## config.mk

```make
export PLATFORM = asap7
export DESIGN_NAME = status_frame_tx
export DESIGN_NICKNAME = d
export VERILOG_FILES = /design/src/rtl/planta_pkg.sv /design/src/rtl/uart_byte_tx.sv /design/src/rtl/status_frame_tx.sv
export SDC_FILE = /design/constraint.sdc
export NUM_CORES = 1
export LEC_CHECK = 0
export ABC_CLOCK_PERIOD_IN_PS = 692
export BUFFER_PORTS_ARGS = -buffer_cell BUFx2_ASAP7_75t_R
export CORE_ASPECT_RATIO = 1.2
export CORE_UTILIZATION = 40
export CORNER = WC
export CTS_CLUSTER_SIZE = 25
export DETAILED_ROUTE_END_ITERATION = 12
export GPL_ROUTABILITY_DRIVEN = 0
export GPL_TIMING_DRIVEN = 0
export PLACE_DENSITY = 0.66
export SKIP_CTS_REPAIR_TIMING = 1
export SYNTH_ARGS = -nofsm -noshare
export SYNTH_HDL_FRONTEND = slang
export SYNTH_SLANG_ARGS = --single-unit
```

## constraint.sdc

```tcl
# times in ps, capacitances in fF
create_clock -name clk -period 692 [get_ports clk]
set_input_delay 69.2 -clock clk [delete_from_list [all_inputs] [get_ports clk]]
set_output_delay 69.2 -clock clk [all_outputs]
set_load 1 [all_outputs]
```

## src/rtl/planta_pkg.sv

```systemverilog
`default_nettype none
// ============================================================================
// Module   : planta_pkg
// Purpose  : Shared constants and FSM state type for the ESP8266 status link.
// Revision : 1.0 - initial release
// ============================================================================
package planta_pkg;

    localparam logic [7:0] SOF_DEFAULT   = 8'h7E;
    localparam logic [7:0] FTYPE_DEFAULT = 8'h01;
    localparam int         FRAME_LEN     = 5;

    typedef enum logic [2:0] {
        ST_IDLE = 3'd0,
        ST_LOAD = 3'd1,
        ST_SEND = 3'd2,
        ST_WAIT = 3'd3,
        ST_DONE = 3'd4
    } tx_state_e;

    function automatic logic [7:0] frame_chk(input logic [7:0] ftype,
                                             input logic [7:0] s,
                                             input logic [7:0] a);
        return ftype ^ s ^ a;
    endfunction

endpackage
`default_nettype wire

```

## src/rtl/uart_byte_tx.sv

```systemverilog
`default_nettype none
// ============================================================================
// Module   : uart_byte_tx
// Purpose  : 8N1 UART byte serializer; accepts a new byte in its done cycle.
// Revision : 1.0 - initial release
// ============================================================================
module uart_byte_tx #(
    parameter int BAUD_DIV = 5208
) (
    input  logic       clk,
    input  logic       rst,
    input  logic       start,
    input  logic [7:0] data,
    output logic       tx,
    output logic       busy,
    output logic       done
);

    localparam int             CW        = $clog2(BAUD_DIV);
    localparam logic [CW-1:0]  BAUD_LAST = CW'(BAUD_DIV - 1);
    localparam logic [3:0]     STOP_IDX  = 4'd9;

    logic          active_q, active_d;
    logic [CW-1:0] baud_q,   baud_d;
    logic [3:0]    bit_q,    bit_d;
    logic [7:0]    shift_q,  shift_d;
    logic          tx_q,     tx_d;
    logic          w_done;
    logic          w_accept;

    always_comb begin
        active_d = active_q;
        baud_d   = baud_q;
        bit_d    = bit_q;
        shift_d  = shift_q;
        tx_d     = tx_q;
        w_done   = active_q && (bit_q == STOP_IDX) && (baud_q == BAUD_LAST);
        w_accept = start && (!active_q || w_done);

        if (w_accept) begin
            active_d = 1'b1;
            baud_d   = '0;
            bit_d    = 4'd0;
            shift_d  = data;
            tx_d     = 1'b0;
        end else if (active_q) begin
            if (baud_q == BAUD_LAST) begin
                baud_d = '0;
                if (bit_q == STOP_IDX) begin
                    active_d = 1'b0;
                end else begin
                    // Shifting in ones means the stop bit falls out after bit 7.
                    bit_d   = bit_q + 4'd1;
                    tx_d    = shift_q[0];
                    shift_d = {1'b1, shift_q[7:1]};
                end
            end else begin
                baud_d = baud_q + 1'b1;
            end
        end
    end

    always_ff @(posedge clk or posedge rst) begin
        if (rst) begin
            active_q <= 1'b0;
            baud_q   <= '0;
            bit_q    <= 4'd0;
            shift_q  <= 8'hFF;
            tx_q     <= 1'b1;
        end else begin
            active_q <= active_d;
            baud_q   <= baud_d;
            bit_q    <= bit_d;
            shift_q  <= shift_d;
            tx_q     <= tx_d;
        end
    end

    assign tx   = tx_q;
    assign busy = active_q;
    assign done = w_done;

endmodule
`default_nettype wire

```

## src/rtl/status_frame_tx.sv

```systemverilog
`default_nettype none
// ============================================================================
// Module   : status_frame_tx
// Purpose  : Periodic / on-change 5-byte status framer driving the UART tx pin.
// Revision : 1.0 - initial release
// ============================================================================
module status_frame_tx
    import planta_pkg::*;
#(
    parameter int         BAUD_DIV     = 5208,
    parameter int         PERIOD_TICKS = 5,
    parameter logic [7:0] SOF          = SOF_DEFAULT,
    parameter logic [7:0] FTYPE        = FTYPE_DEFAULT
) (
    input  logic       clk,
    input  logic       rst,
    input  logic       tick,
    input  logic [7:0] status,
    input  logic [7:0] aux,
    output logic       tx,
    output logic       busy,
    output logic       frame_done
);

    localparam logic [2:0] LAST_IDX    = 3'(FRAME_LEN - 1);
    localparam logic [7:0] TICK_LAST   = 8'(PERIOD_TICKS - 1);

    tx_state_e  state_q, state_d;
    logic [2:0] idx_q,   idx_d;
    logic [7:0] s_q,     s_d;
    logic [7:0] a_q,     a_d;
    logic [7:0] chk_q,   chk_d;
    logic [7:0] last_sent_q, last_sent_d;
    logic       pending_q,   pending_d;
    logic [7:0] tcnt_q,      tcnt_d;

    logic       w_per;
    logic       w_chg;
    logic       w_trig;
    logic       w_start;
    logic [2:0] w_sel;
    logic [7:0] w_byte;
    logic       w_ser_busy;
    logic       w_ser_done;
    logic       w_frame_done;

    assign w_per  = tick && (tcnt_q == TICK_LAST);
    assign tcnt_d = w_per ? 8'd0 : (tick ? tcnt_q + 8'd1 : tcnt_q);

    // While a frame is in flight, changes are judged against the S being sent.
    always_comb begin
        w_chg = 1'b0;
        case (state_q)
            ST_IDLE: w_chg = (status != last_sent_q);
            ST_LOAD: w_chg = 1'b0;
            default: w_chg = (status != s_q);
        endcase
    end
    assign w_trig = w_per || w_chg;

    always_comb begin
        state_d      = state_q;
        idx_d        = idx_q;
        s_d          = s_q;
        a_d          = a_q;
        chk_d        = chk_q;
        last_sent_d  = last_sent_q;
        pending_d    = pending_q;
        w_start      = 1'b0;
        w_sel        = idx_q;
        w_frame_done = 1'b0;

        case (state_q)
            ST_IDLE: begin
                if (w_trig || pending_q) begin
                    state_d = ST_LOAD;
                end
            end
            ST_LOAD: begin
                s_d       = status;
                a_d       = aux;
                chk_d     = frame_chk(FTYPE, status, aux);
                pending_d = w_per;
                idx_d     = 3'd0;
                state_d   = ST_SEND;
            end
            ST_SEND: begin
                if (w_trig) begin
                    pending_d = 1'b1;
                end
                if (!w_ser_busy) begin
                    w_start = 1'b1;
                    state_d = ST_WAIT;
                end
            end
            ST_WAIT: begin
                if (w_trig) begin
                    pending_d = 1'b1;
                end
                if (w_ser_done) begin
                    if (idx_q == LAST_IDX) begin
                        state_d = ST_DONE;
                    end else begin
                        // Hand the next byte over in the done cycle: no gap between bytes.
                        idx_d   = idx_q + 3'd1;
                        w_sel   = idx_q + 3'd1;
                        w_start = 1'b1;
                    end
                end
            end
            ST_DONE: begin
                w_frame_done = 1'b1;
                last_sent_d  = s_q;
                state_d      = (w_trig || pending_q) ? ST_LOAD : ST_IDLE;
            end
            default: begin
                state_d = ST_IDLE;
            end
        endcase
    end

    always_comb begin
        case (w_sel)
            3'd0:    w_byte = SOF;
            3'd1:    w_byte = FTYPE;
            3'd2:    w_byte = s_q;
            3'd3:    w_byte = a_q;
            default: w_byte = chk_q;
        endcase
    end

    always_ff @(posedge clk or posedge rst) begin
        if (rst) begin
            state_q     <= ST_IDLE;
            idx_q       <= 3'd0;
            s_q         <= 8'h00;
            a_q         <= 8'h00;
            chk_q       <= 8'h00;
            last_sent_q <= 8'h00;
            pending_q   <= 1'b0;
            tcnt_q      <= 8'd0;
        end else begin
            state_q     <= state_d;
            idx_q       <= idx_d;
            s_q         <= s_d;
            a_q         <= a_d;
            chk_q       <= chk_d;
            last_sent_q <= last_sent_d;
            pending_q   <= pending_d;
            tcnt_q      <= tcnt_d;
        end
    end

    uart_byte_tx #(
        .BAUD_DIV (BAUD_DIV)
    ) u_ser (
        .clk   (clk),
        .rst   (rst),
        .start (w_start),
        .data  (w_byte),
        .tx    (tx),
        .busy  (w_ser_busy),
        .done  (w_ser_done)
    );

    assign busy       = (state_q != ST_IDLE);
    assign frame_done = w_frame_done;

endmodule
`default_nettype wire
```

---- After elaboration in Yosys (flattened, before gate mapping) ----
Cells that the tools add are included.
cells by class
  add/sub/neg operators ................... 4
  bitwise gates (word level) .............. 2
  muxes and demuxes ....................... 40
  equality and inequality tests ........... 19
  reductions and logical operators ........ 20
operators by type and width
  cell                   number
  $mux 8                 6
  $mux 13                3
  $pmux 8 s4             1
  $mux 3                 7
  $mux 4                 4
  $ne 8x8->1             2
  $pmux 3 s5             1
  $mux 1                 14
  $add 13x1->13 const B  1
  $eq 13x13->1 const B   1
  $eq 3x2->1 const B     4
  $reduce_bool 2->1      5
  $add 8x1->8 const B    1
  $eq 8x3->1 const B     1
  $xor 8x8->8            1
  $eq 3x1->1 const B     2
  $eq 3x3->1 const B     2
  $logic_not 3->1        2
  $ne 2x1->1 const B     3
  $ne 2x2->1 const B     3
  $pmux 1 s2             3
  $pmux 3 s2             1
  $add 4x1->4 const B    1
  $eq 4x4->1 const B     1
  other kinds (10)       15
storage, ports and cells
  word-level logic and storage cells ...... 98
  bits in registers ....................... 74
  output and inout bits ................... 3
  input port bits ......................... 19

---- Longest topological paths before layout ----
Gate-level depths: netlist (run 1).
  depth after elaboration ................. 8
  depth in mapped cells ................... 9
  mapped depth without buffers ............ 7

---- By module ----
A second synthesis (run 1) with hierarchy kept.
unflattened totals
  cell total of the unflattened synthesis .. 417
  area total of the unflattened synthesis .. 62.169 um^2
by module, submodules not included
  module           sequential area each (um^2)  area an instance (um^2)  cells each  times used
  status_frame_tx  17.817                       40.737                   268         1
  uart_byte_tx     10.235                       21.433                   149         1

---- Worst setup path before layout (run 1) ----
Ideal clock, no wire load.
  kind .................................... reg-to-reg
  from .................................... register u_ser.baud_q[0]
  to ...................................... register u_ser.shift_q[7]
  path buffers ............................ 0
  data required time ...................... 657.6 ps
  stages on the path, launching flop included .. 8
  clock period less this slack ............ 530.3 ps
  slack ................................... 161.7 ps
  data arrival time ....................... 495.9 ps
  setup time .............................. 34.4 ps
  cells stage by stage .................... DFFASRHQNx1 OR3x1 OR3x1 OR4x1 OR4x1 XNOR2x1 AO221x1 OA22x2
between the ends
  longest elaborated chain between the ends .. 7
  elaborated cells on any way between the ends .. 18
  classes of those cells .................. eq/ne: 5; mux: 6; reduce/logical: 7
RTL lines
  element                                            RTL line                                source
  start, declared                                    uart_byte_tx.sv:24                      logic [CW-1:0] baud_q, baud_d;
  start signal, assigned                             uart_byte_tx.sv:72                      baud_q <= baud_d;
  $eq 13x13->1 *                                     uart_byte_tx.sv:37, uart_byte_tx.sv:47
  $logic_and 1x1->1                                  uart_byte_tx.sv:37                      w_done = active_q && (bit_q == STOP_IDX) && (baud_q == BAUD_LAST);
  $mux 3 / $mux 1 (equally long branches)            -
  $mux 3 / $pmux 1 s2 (equally long branches)        status_frame_tx.sv:73                   case (state_q)
  $eq 3x2->1 (tied with other cells)                 status_frame_tx.sv:123                  case (w_sel)
  $pmux 8 s4 (tied with other cells)                 status_frame_tx.sv:123
  $mux 8 / $reduce_and 3->1 (equally long branches)  -
  end signal, assigned                               uart_byte_tx.sv:74                      shift_q <= shift_d;
  end, declared                                      uart_byte_tx.sv:26                      logic [7:0] shift_q, shift_d;
Every way passes the cells marked *; elsewhere a longest branch is shown, timed or not.
A chain may end at the register's enable or synchronous reset.

---- Worst setup path in the final report (run 1) ----
Ends and elaborated chain as after synthesis.

==> key figures, run 1 <==
Status
  – Outcome: complete, no violations

Floorplan
  – # IOs: 22
  – Die Span Y: between 15 and 20 um
  – FP Rows: 49
  – Die Wd: 13.3 um
  – Die area: approximately 210 um2
  – Initial Util: 41.3%
  – Core area: ~150 um2

Route
  – Vias per inst: 6.70
  – Vias: roughly 4200
  – DRC: 0
  – Routed WL: about 1.2 mm
  – Drt wl/cell: approximately 1.9 um
  – Routed Antenna Nets: 0
  – Detailed Routing Iterations Pass 1: 3
  – DRT iter0 DRCs: roughly 90

Global route
  – Number of global-route vias before repair: 3848
  – M3 usage: 14.8%
  – Gr usage total: 7.12%
  – M2 usage in global routing: 15.6%
  – GRT overflow: 0
  – Wire length of the first global-routing pass: 1.90 mm
  – Largest net degree at the start of global routing: 41
  – GRT M4 Usage: 1.99%
  – Global route hottest layer: M2

Flow run
  – # Max-Cap Violations: 0

Timing
  – Final Hold Violating Endpoints: 0
  – Final setup fails: 0
  – Clock Skew: 6.53 ps
  – Final Max Slew Viols: 0
  – Final worst-path cycle share: 82.4%
  – Worst slew pin tran: 151 ps
  – Slew headroom: 52.7%
  – Unrepaired setup endpoints after global routing: no
  – Fin crit period: 570 ps
  – Final WS setup: between 100 and 150 ps
  – Peak Freq: 1.75 GHz
  – Post-route setup TNS: 0 ps

Setup path
  – Largest delay share family, worst path: simple AND/OR/NAND/NOR gates
  – CP max stage cell: DFFASRHQNx1
  – Setup crit start kind: flip-flop
  – R2R Path Start: u_ser.baud_q[0]
  – CP arrival: roughly 630 ps
  – Crit-path max FO: 9
  – CP startpoint: u_ser.baud_q[0]
  – Worst path max stage delay: 117 ps
  – Worst Path Buf+Inv: 0
  – CP Capture Type: flip-flop
  – Cells along the critical path: OR3x1 > OR3x1 > OR4x1 > OR4x1 > XNOR2x1 > AO221x1 > OA22x2
  – Worst R2R Setup Slack: between 100 and 150 ps
  – CP Class: flip-flop to flip-flop
  – CP Data Required Time: roughly 760 ps

Layout
  – P&R area growth vs syn: 15.9%
  – ANT cells: 0
  – Fin area: 71.1 um2
  – Net count, final: 540
  – Final core occ: 47.9%
  – Layout cell share with drive strength beyond 1: 32.4%

CTS
  – TritonCTS clock tree: done
  – Clk root buf: BUFx4
  – Clock tree buffer depth: 2
  – Worst skew pair latency: just over 90 ps
  – Htree depth: 3
  – Clock Sinks: 74
  – Clk pin slew, worst setup/hold paths: 37 ps
  – TritonCTS Buffers: 9

Placed design
  – Port bufs: 21
  – Area after DPL: 69.3 um2
  – DP Worst Slack: 130 ps
  – Hpwl dp: 886 um

Logic synthesis
  – Yosys cell types: 35
  – Cells after synthesis: a little over 400
  – Ys async rst share: 100%
  – YS warnings: 1
  – Syn avg cell area: between 0.1 and 0.15 um2
  – Post-synthesis cell area: 61.3 um2
  – Synth Flop Type: DFFASRHQNx1
  – Synth area leader: DFFASRHQNx1
  – Top cells by count, synth: 74 x DFFASRHQNx1, 44 x AO21x1, 37 x NAND2x1
  – Sequential area share after synthesis: 45.7%
  – #FFs+latches synth: 74
  – Dominant cells by area after synthesis: DFFASRHQNx1 46%, AO21x1 6.3%, NAND2x1 5.3%
  – Most common cell in the synthesized netlist: DFFASRHQNx1
  – Top-area cell type share of the netlist area: a little under half

Worst hold path
  – Min-Delay Path Class: input port to flip-flop
  – Hold_sp: aux[4]

Pwr
  – Worst VDD drop: 1.08 mV
  – Design Power: about 0.00022 W
  – Lkg Pwr: 738 nW
  – Pwr/cell area: 3140 nW/um2
## per-layer routing
layer  wire length (um)  up-vias
M1                    -     1575
M2                  447     2392
M3                  609      170
M4                   78       35
M5                   34        0
M6                    0        0
M7                    0        -
## path summary, 6_finish.rpt
kind	end	cells past startpoint
hold / removal	a_q[4]	2
hold reg to reg	last_sent_q[2]	1
max in group asynchronous	chk_q[5]	4
setup / recovery	u_ser.shift_q[7]	7
min in group asynchronous	u_ser.baud_q[2]	3
setup reg to reg	u_ser.shift_q[7]	7
## cells in the final DEF, fill, tap and decap left out, drive strengths merged, types with 18 or more instances in the layout
cell / instances
AO21: 44
AND2: 21
BUF: 53
XOR2: 18
INV: 38
AND3: 18
DFFASRHQN: 74
TIEHI: 74
NAND2: 37
OA21: 30
## stage by stage
step	hold WS (ps)	std cells
after detailed placement	83.8	607
after global placement	82.5	606
after CTS	2.36	622
after floorplan	79.9	487
final	8.67	623
after global routing	1.34	623
## area by class of cell
cell class	instances	area [um2]
fill	752	77.5
multi-input combinational	286	30.3
sequential	74	28.1
tie	74	3.24
tap	98	2.86
timing repair buffer	23	1.92
inverter	35	1.57
clock buffer	12	1.50
buffer	18	1.40
clock inverter	3	0.248
## power breakdown
part	switching, W	internal [W]	leakage, nW
clock	0.0000352	0.0000332	30.5
combinational	0.0000191	0.0000275	535
sequential	0.0000141	0.0000937	173
total	0.0000684	0.000154	738
## registers in the layout, summed over array words and instances (netlist names)
signal	count
a_q	8
u_ser.busy	1
chk_q	8
state_q	3
idx_q	3
pending_q	1
u_ser.shift_q	8
s_q	8
u_ser.baud_q	13
last_sent_q	8
u_ser.tx	1
u_ser.bit_q	4
tcnt_q	8
## cells by family after synthesis
logic type      Yosys count  share of synthesized area, %
xor+xnor                 25                          6.56
simple gates            129                          19.6
buf+inv                  53                          4.78
other cells               1                        0.0713
compound gates          126                          22.0
flops                    74                          45.7
fa+ha+maj                 6                          1.28
Power figures use the tool's default switching activity.
==> run 2, diff against run 1 <==
--- a/config.mk
+++ b/config.mk
@@ -5,7 +5,7 @@
 export SDC_FILE = /design/constraint.sdc
 export NUM_CORES = 1
 export LEC_CHECK = 0
-export ABC_CLOCK_PERIOD_IN_PS = 692
+export ABC_CLOCK_PERIOD_IN_PS = 555
 export BUFFER_PORTS_ARGS = -buffer_cell BUFx2_ASAP7_75t_R
 export CORE_ASPECT_RATIO = 1.2
 export CORE_UTILIZATION = 40
==> constraint.sdc (replaced) <==
# times in ps, capacitances in fF
create_clock -name clk -period 555 [get_ports clk]
set_input_delay 55.5 -clock clk [delete_from_list [all_inputs] [get_ports clk]]
set_output_delay 55.5 -clock clk [all_outputs]
set_load 1 [all_outputs]
==> key figures, run 2 (synthesis gave the netlist of run 1 again) <==
Route
  – Detailed Routing Iterations Pass 1: 4
  – Vias per inst: 6.56
  – DRT iter0 DRCs: 95
  – DR WL M3: just over 600 um
  – DRC: 0
  – Vias: 4238
  – Top layer in use: M5
  – Drt wl/cell: 1.83 um
  – Routed M4 length: 75 um
  – Routed Antenna Nets: 0
  – M2 wire length: 450 um
  – Routed WL: about 1.2 mm

Timing
  – Worst slew pin tran: 151 ps
  – Peak Freq: 1.85 GHz
  – Fin crit period: around 540 ps
  – Final worst-path cycle share: 97.2%
  – Final Hold Violating Endpoints: 0
  – Slew headroom: a little over half
  – Final setup fails: 0
  – Unrepaired setup endpoints after global routing: no
  – Final Max Slew Viols: 0
  – Final WS setup: 15.4 ps
  – Clock Skew: 6.68 ps

Setup path
  – Reg2Reg Capture Point: u_ser.shift_q[5]
  – CP Class: flip-flop to flip-flop
  – Worst path max stage delay: 115 ps
  – CP arrival: 603 ps
  – Cell mode on critical path: OR4x1
  – Setup crit start kind: flip-flop
  – R2R Path Start: u_ser.bit_q[1]
  – Worst reg2reg path depth: 8
  – CP Capture Type: flip-flop
  – Worst R2R Setup Slack: between 15 and 20 ps
  – Cells along the critical path: INVx1 > OR4x1 > OR4x1 > OR4x1 > XNOR2x1 > BUFx6f > AO21x1 > OAI21x1
  – Crit-path max FO: 7
  – CP max stage cell: DFFASRHQNx1
  – CP startpoint: u_ser.bit_q[1]
  – Worst Setup EP: u_ser.shift_q[5]
  – CP Data Required Time: 619 ps

Global route
  – Wire length of the first global-routing pass: around 1.9 mm
  – Gr usage total: 7.12%
  – Number of global-route vias before repair: 3848
  – GRT overflow: 0
  – Largest net degree at the start of global routing: 41

Pwr
  – Design Power: 0.000284 W
  – Worst VDD drop: between 1 and 1.5 mV
  – Pwr/cell area: roughly 3900 nW/um2
  – Lkg Pwr: 767 nW

CTS
  – Clk root buf: BUFx4
  – Clock Sinks: between 70 and 80
  – Clk pin slew, worst setup/hold paths: 37 ps
  – TritonCTS Buffers: 9
  – Worst skew pair latency: just over 90 ps
  – Clock tree buffer depth: 2
  – Htree depth: 3
  – TritonCTS clock tree: done

Floorplan
  – Die Wd: 13.3 um
  – Core area: between 100 and 150 um2
  – FP Rows: 49
  – # IOs: 22
  – Die area: 207 um2
  – Initial Util: 41.3%
  – Die Span Y: 15.6 um

Layout
  – Layout cell share with drive strength beyond 1: 35.2%
  – Top reg by flops: u_ser.baud_q
  – P&R area growth vs syn: 18.8%
  – Final core occ: 49.0%
  – Max reg flops: 13
  – Most frequent cells in the layout: 74 x DFFASRHQNx1, 74 x TIEHIx1, 60 x BUFx2
  – Net count, final: 563
  – Fillcell total: 747
  – Area of the multi-input gates: 30.3 um2
  – Storage cell area: 28.1 um2
  – ANT cells: 0

Placed design
  – DP Worst Slack: -6.83 ps
  – Hpwl dp: 886 um
  – Port bufs: 21

Status
  – Outcome: complete, no violations

Worst hold path
  – Min-Delay Path Class: input port to flip-flop

Flow run
  – # Max-Cap Violations: 0
-- run 2: cell count changes in the layout (fill, tap and decap cells not counted), sizes merged --
cell	delta
BUF	+23
-- run 2: worst min path at each step --
stage                     end  cells past startpoint  slack (ps)             start
2_1_floorplan          a_q[7]                      1          70            aux[7]
3_3_place_gp         u_ser.tx                      1          83  u_ser.shift_q[0]
3_5_place_dp   last_sent_q[2]                      1          84    last_sent_q[2]
4_1_cts             tcnt_q[5]                      2         -11               rst
5_1_grt                s_q[4]                      2           1         status[4]
6_report               s_q[4]                      2           9         status[4]
-- run 2: per-layer routing --
metal	global-route usage [%]	up-vias
M1	-	1620
M2	15.6	2400
M3	14.8	184
M4	1.99	34
M5	2.34	0
M6	0	0
M7	0	-
-- run 2: area by class of cell --
type	instances	share of cell area, %
multi-input combinational	286	41.6
sequential	74	38.5
timing repair buffer	46	5.04
tie	74	4.44
tap	98	3.92
inverter	35	2.16
clock buffer	12	2.06
buffer	18	1.92
clock inverter	3	0.340
-- run 2: per-stage QoR --
step	std cells	TNS [ps]	hold WS [ps]	area (um2)
CTS	622	-18.7	-11.3	71.0
floorplan	487	0	70.3	64.5
global route	646	0	1.49	72.9
finish	646	0	8.79	72.9
global placement	606	-1113	82.5	68.9
detailed placement	607	-6.83	83.8	69.3
-- run 2: report_power, final --
group	leakage, nW	switching [W]	internal (W)
Combinational	564	0.0000261	0.0000382
Clock	30.5	0.0000438	0.0000413
Sequential	173	0.0000168	0.000117
-- run 2: critical path: cells and delay by family, from the launching register on --
family / cells / cell delay, ps
XOR/XNOR: 1 / 47
AO/OA/AOI/OAI: 2 / 52
AND/OR/NAND/NOR: 3 / 225
buffers and inverters: 2 / 69
flip-flops: 1 / 115
==> run 3, diff against run 2 <==
--- a/config.mk
+++ b/config.mk
@@ -10,10 +10,12 @@
 export CORE_ASPECT_RATIO = 1.2
 export CORE_UTILIZATION = 40
 export CORNER = WC
-export CTS_CLUSTER_SIZE = 25
+export CTS_CLUSTER_DIAMETER = 10
+export CTS_CLUSTER_SIZE = 40
 export DETAILED_ROUTE_END_ITERATION = 12
 export GPL_ROUTABILITY_DRIVEN = 0
 export GPL_TIMING_DRIVEN = 0
+export HOLD_SLACK_MARGIN = 10.0
 export PLACE_DENSITY = 0.66
 export SKIP_CTS_REPAIR_TIMING = 1
 export SYNTH_ARGS = -nofsm -noshare
==> key figures, run 3 (synthesis gave the netlist of run 1 again) <==
CTS
  – Htree depth: 3
  – Clk root buf: BUFx4
  – TritonCTS Buffers: 9
  – Clock tree buffer depth: 2
  – Clock Sinks: 74
  – TritonCTS clock tree: done
  – Worst skew pair latency: 93 ps
  – Clk pin slew, worst setup/hold paths: approximately 37 ps

Route
  – DRT iter0 DRCs: 110
  – Detailed Routing Iterations Pass 1: 3
  – Routed Antenna Nets: 0
  – Drt wl/cell: roughly 1.8 um
  – Routed WL: between 1 and 1.5 mm
  – Vias: roughly 4300
  – Vias per inst: 6.60
  – DRC: 0

Timing
  – Unrepaired setup endpoints after global routing: no
  – Final worst-path cycle share: a little over nine tenths
  – Final Max Slew Viols: 0
  – Slew headroom: 52.9%
  – Clock Skew: 6.75 ps
  – Final Hold Violating Endpoints: 0
  – Peak Freq: 1.86 GHz
  – Fin crit period: 538 ps
  – Final WS setup: roughly 17 ps
  – Final setup fails: 0
  – Worst slew pin tran: 151 ps

Global route
  – Global route hottest layer: M2
  – M3 usage: between 10% and 20%
  – Gr usage total: 7.12%
  – GRT overflow: 0
  – GRT M4 Usage: 1.99%
  – M2 usage in global routing: 15.6%
  – Number of global-route vias before repair: 3848
  – Largest net degree at the start of global routing: just over 40
  – Wire length of the first global-routing pass: about 1.9 mm

Layout
  – ANT cells: 0
  – Net count, final: 565
  – Area of the multi-input gates: 30.3 um2
  – Fin area: 73.0 um2
  – Most frequent cells in the layout: 74 x DFFASRHQNx1, 74 x TIEHIx1, 62 x BUFx2
  – P&R area growth vs syn: 19.0%
  – Storage cell area: approximately 28 um2
  – Max reg flops: 13
  – Fillcell total: 748
  – Layout cell share with drive strength beyond 1: roughly 35%
  – Top reg by flops: u_ser.baud_q
  – Final core occ: 49.1%

Placed design
  – DP Worst Slack: -6.83 ps
  – Port bufs: 21
  – Hpwl dp: 886 um
  – Area after DPL: roughly 70 um2

Setup path
  – Worst Path Buf+Inv: 2
  – Cell mode on critical path: OR4x1
  – CP Data Required Time: 618 ps
  – CP Class: flip-flop to flip-flop
  – CP max stage cell: DFFASRHQNx1
  – Worst path max stage delay: 115 ps
  – Setup crit start kind: flip-flop
  – Crit-path max FO: 7
  – CP Capture Type: flip-flop
  – Cells along the critical path: INVx1 > OR4x1 > OR4x1 > OR4x1 > XNOR2x1 > BUFx6f > AO21x1 > OAI21x1
  – CP arrival: ~600 ps
  – Largest delay share family, worst path: simple AND/OR/NAND/NOR gates

Floorplan
  – Die area: approximately 210 um2
  – FP Rows: a little under 50
  – Die Wd: 13.3 um
  – Die Span Y: around 16 um
  – Initial Util: a little over 40%
  – Core area: 149 um2
  – # IOs: 22

Pwr
  – Pwr/cell area: 3890 nW/um2
  – Worst VDD drop: 1.35 mV
  – Lkg Pwr: 769 nW

Flow run
  – # Max-Cap Violations: 0

Status
  – Outcome: complete, no violations

Worst hold path
  – Min-Delay Path Class: input port to asynchronous set/reset pin
-- run 3: stage by stage --
stage                     power, W  hold slack (ps)  std cells  TNS, ps
after global routing      0.000293             12.7        648        0
after detailed placement  0.000195             83.8        607    -6.83
after floorplan           0.000185             70.3        487        0
final                     0.000284             16.2        648        0
after global placement    0.000194             82.5        606    -1113
after CTS                 0.000279            -11.3        622    -18.7
-- run 3: final cells by class --
| class | instances | share of cell area (%) |
|---|---|---|
| tie | 74 | 4.43 |
| sequential | 74 | 38.4 |
| clock buffer | 12 | 2.06 |
| buffer | 18 | 1.92 |
| tap | 98 | 3.91 |
| inverter | 35 | 2.16 |
| multi-input combinational | 286 | 41.5 |
| clock inverter | 3 | 0.340 |
| timing repair buffer | 48 | 5.23 |
-- run 3: path summary, 6_finish.rpt --
| kind | start | cells after the start | end | slack [ps] |
|---|---|---|---|---|
| setup / recovery | u_ser.bit_q[1] | 8 | u_ser.shift_q[5] | 17 |
| min in group clk | aux[4] | 3 | a_q[4] | 22 |
| hold / removal | rst | 3 | u_ser.baud_q[2] | 16 |
| hold reg to reg | last_sent_q[2] | 1 | last_sent_q[2] | 83 |
| max in group asynchronous | rst | 4 | chk_q[5] | 414 |
| setup reg to reg | u_ser.bit_q[1] | 8 | u_ser.shift_q[5] | 17 |
-- run 3: power by group --
group	switching, W	total (W)	internal [W]
combinational	0.0000261	0.0000650	0.0000383
sequential	0.0000169	0.000134	0.000117
clock	0.0000438	0.0000852	0.0000413
total	0.0000868	0.000284	0.000196
-- run 3: per-layer routing --
metal / part of all wire, % / wire length, um
M4: 6.9 / 82
M6: 0 / 0
M7: 0 / 0
M3: 52 / 619
M5: 3.0 / 36
M2: 38 / 447
-- run 3: worst reg2reg max path, delay by kind of cell (launching register included) --
kind,cells,stage delay [ps]
buffers and inverters,2,69
xor gates and xnor gates,1,47
and+or+nand+nor,3,225
AOI/OAI and AO/OA,2,52
DFF,1,115
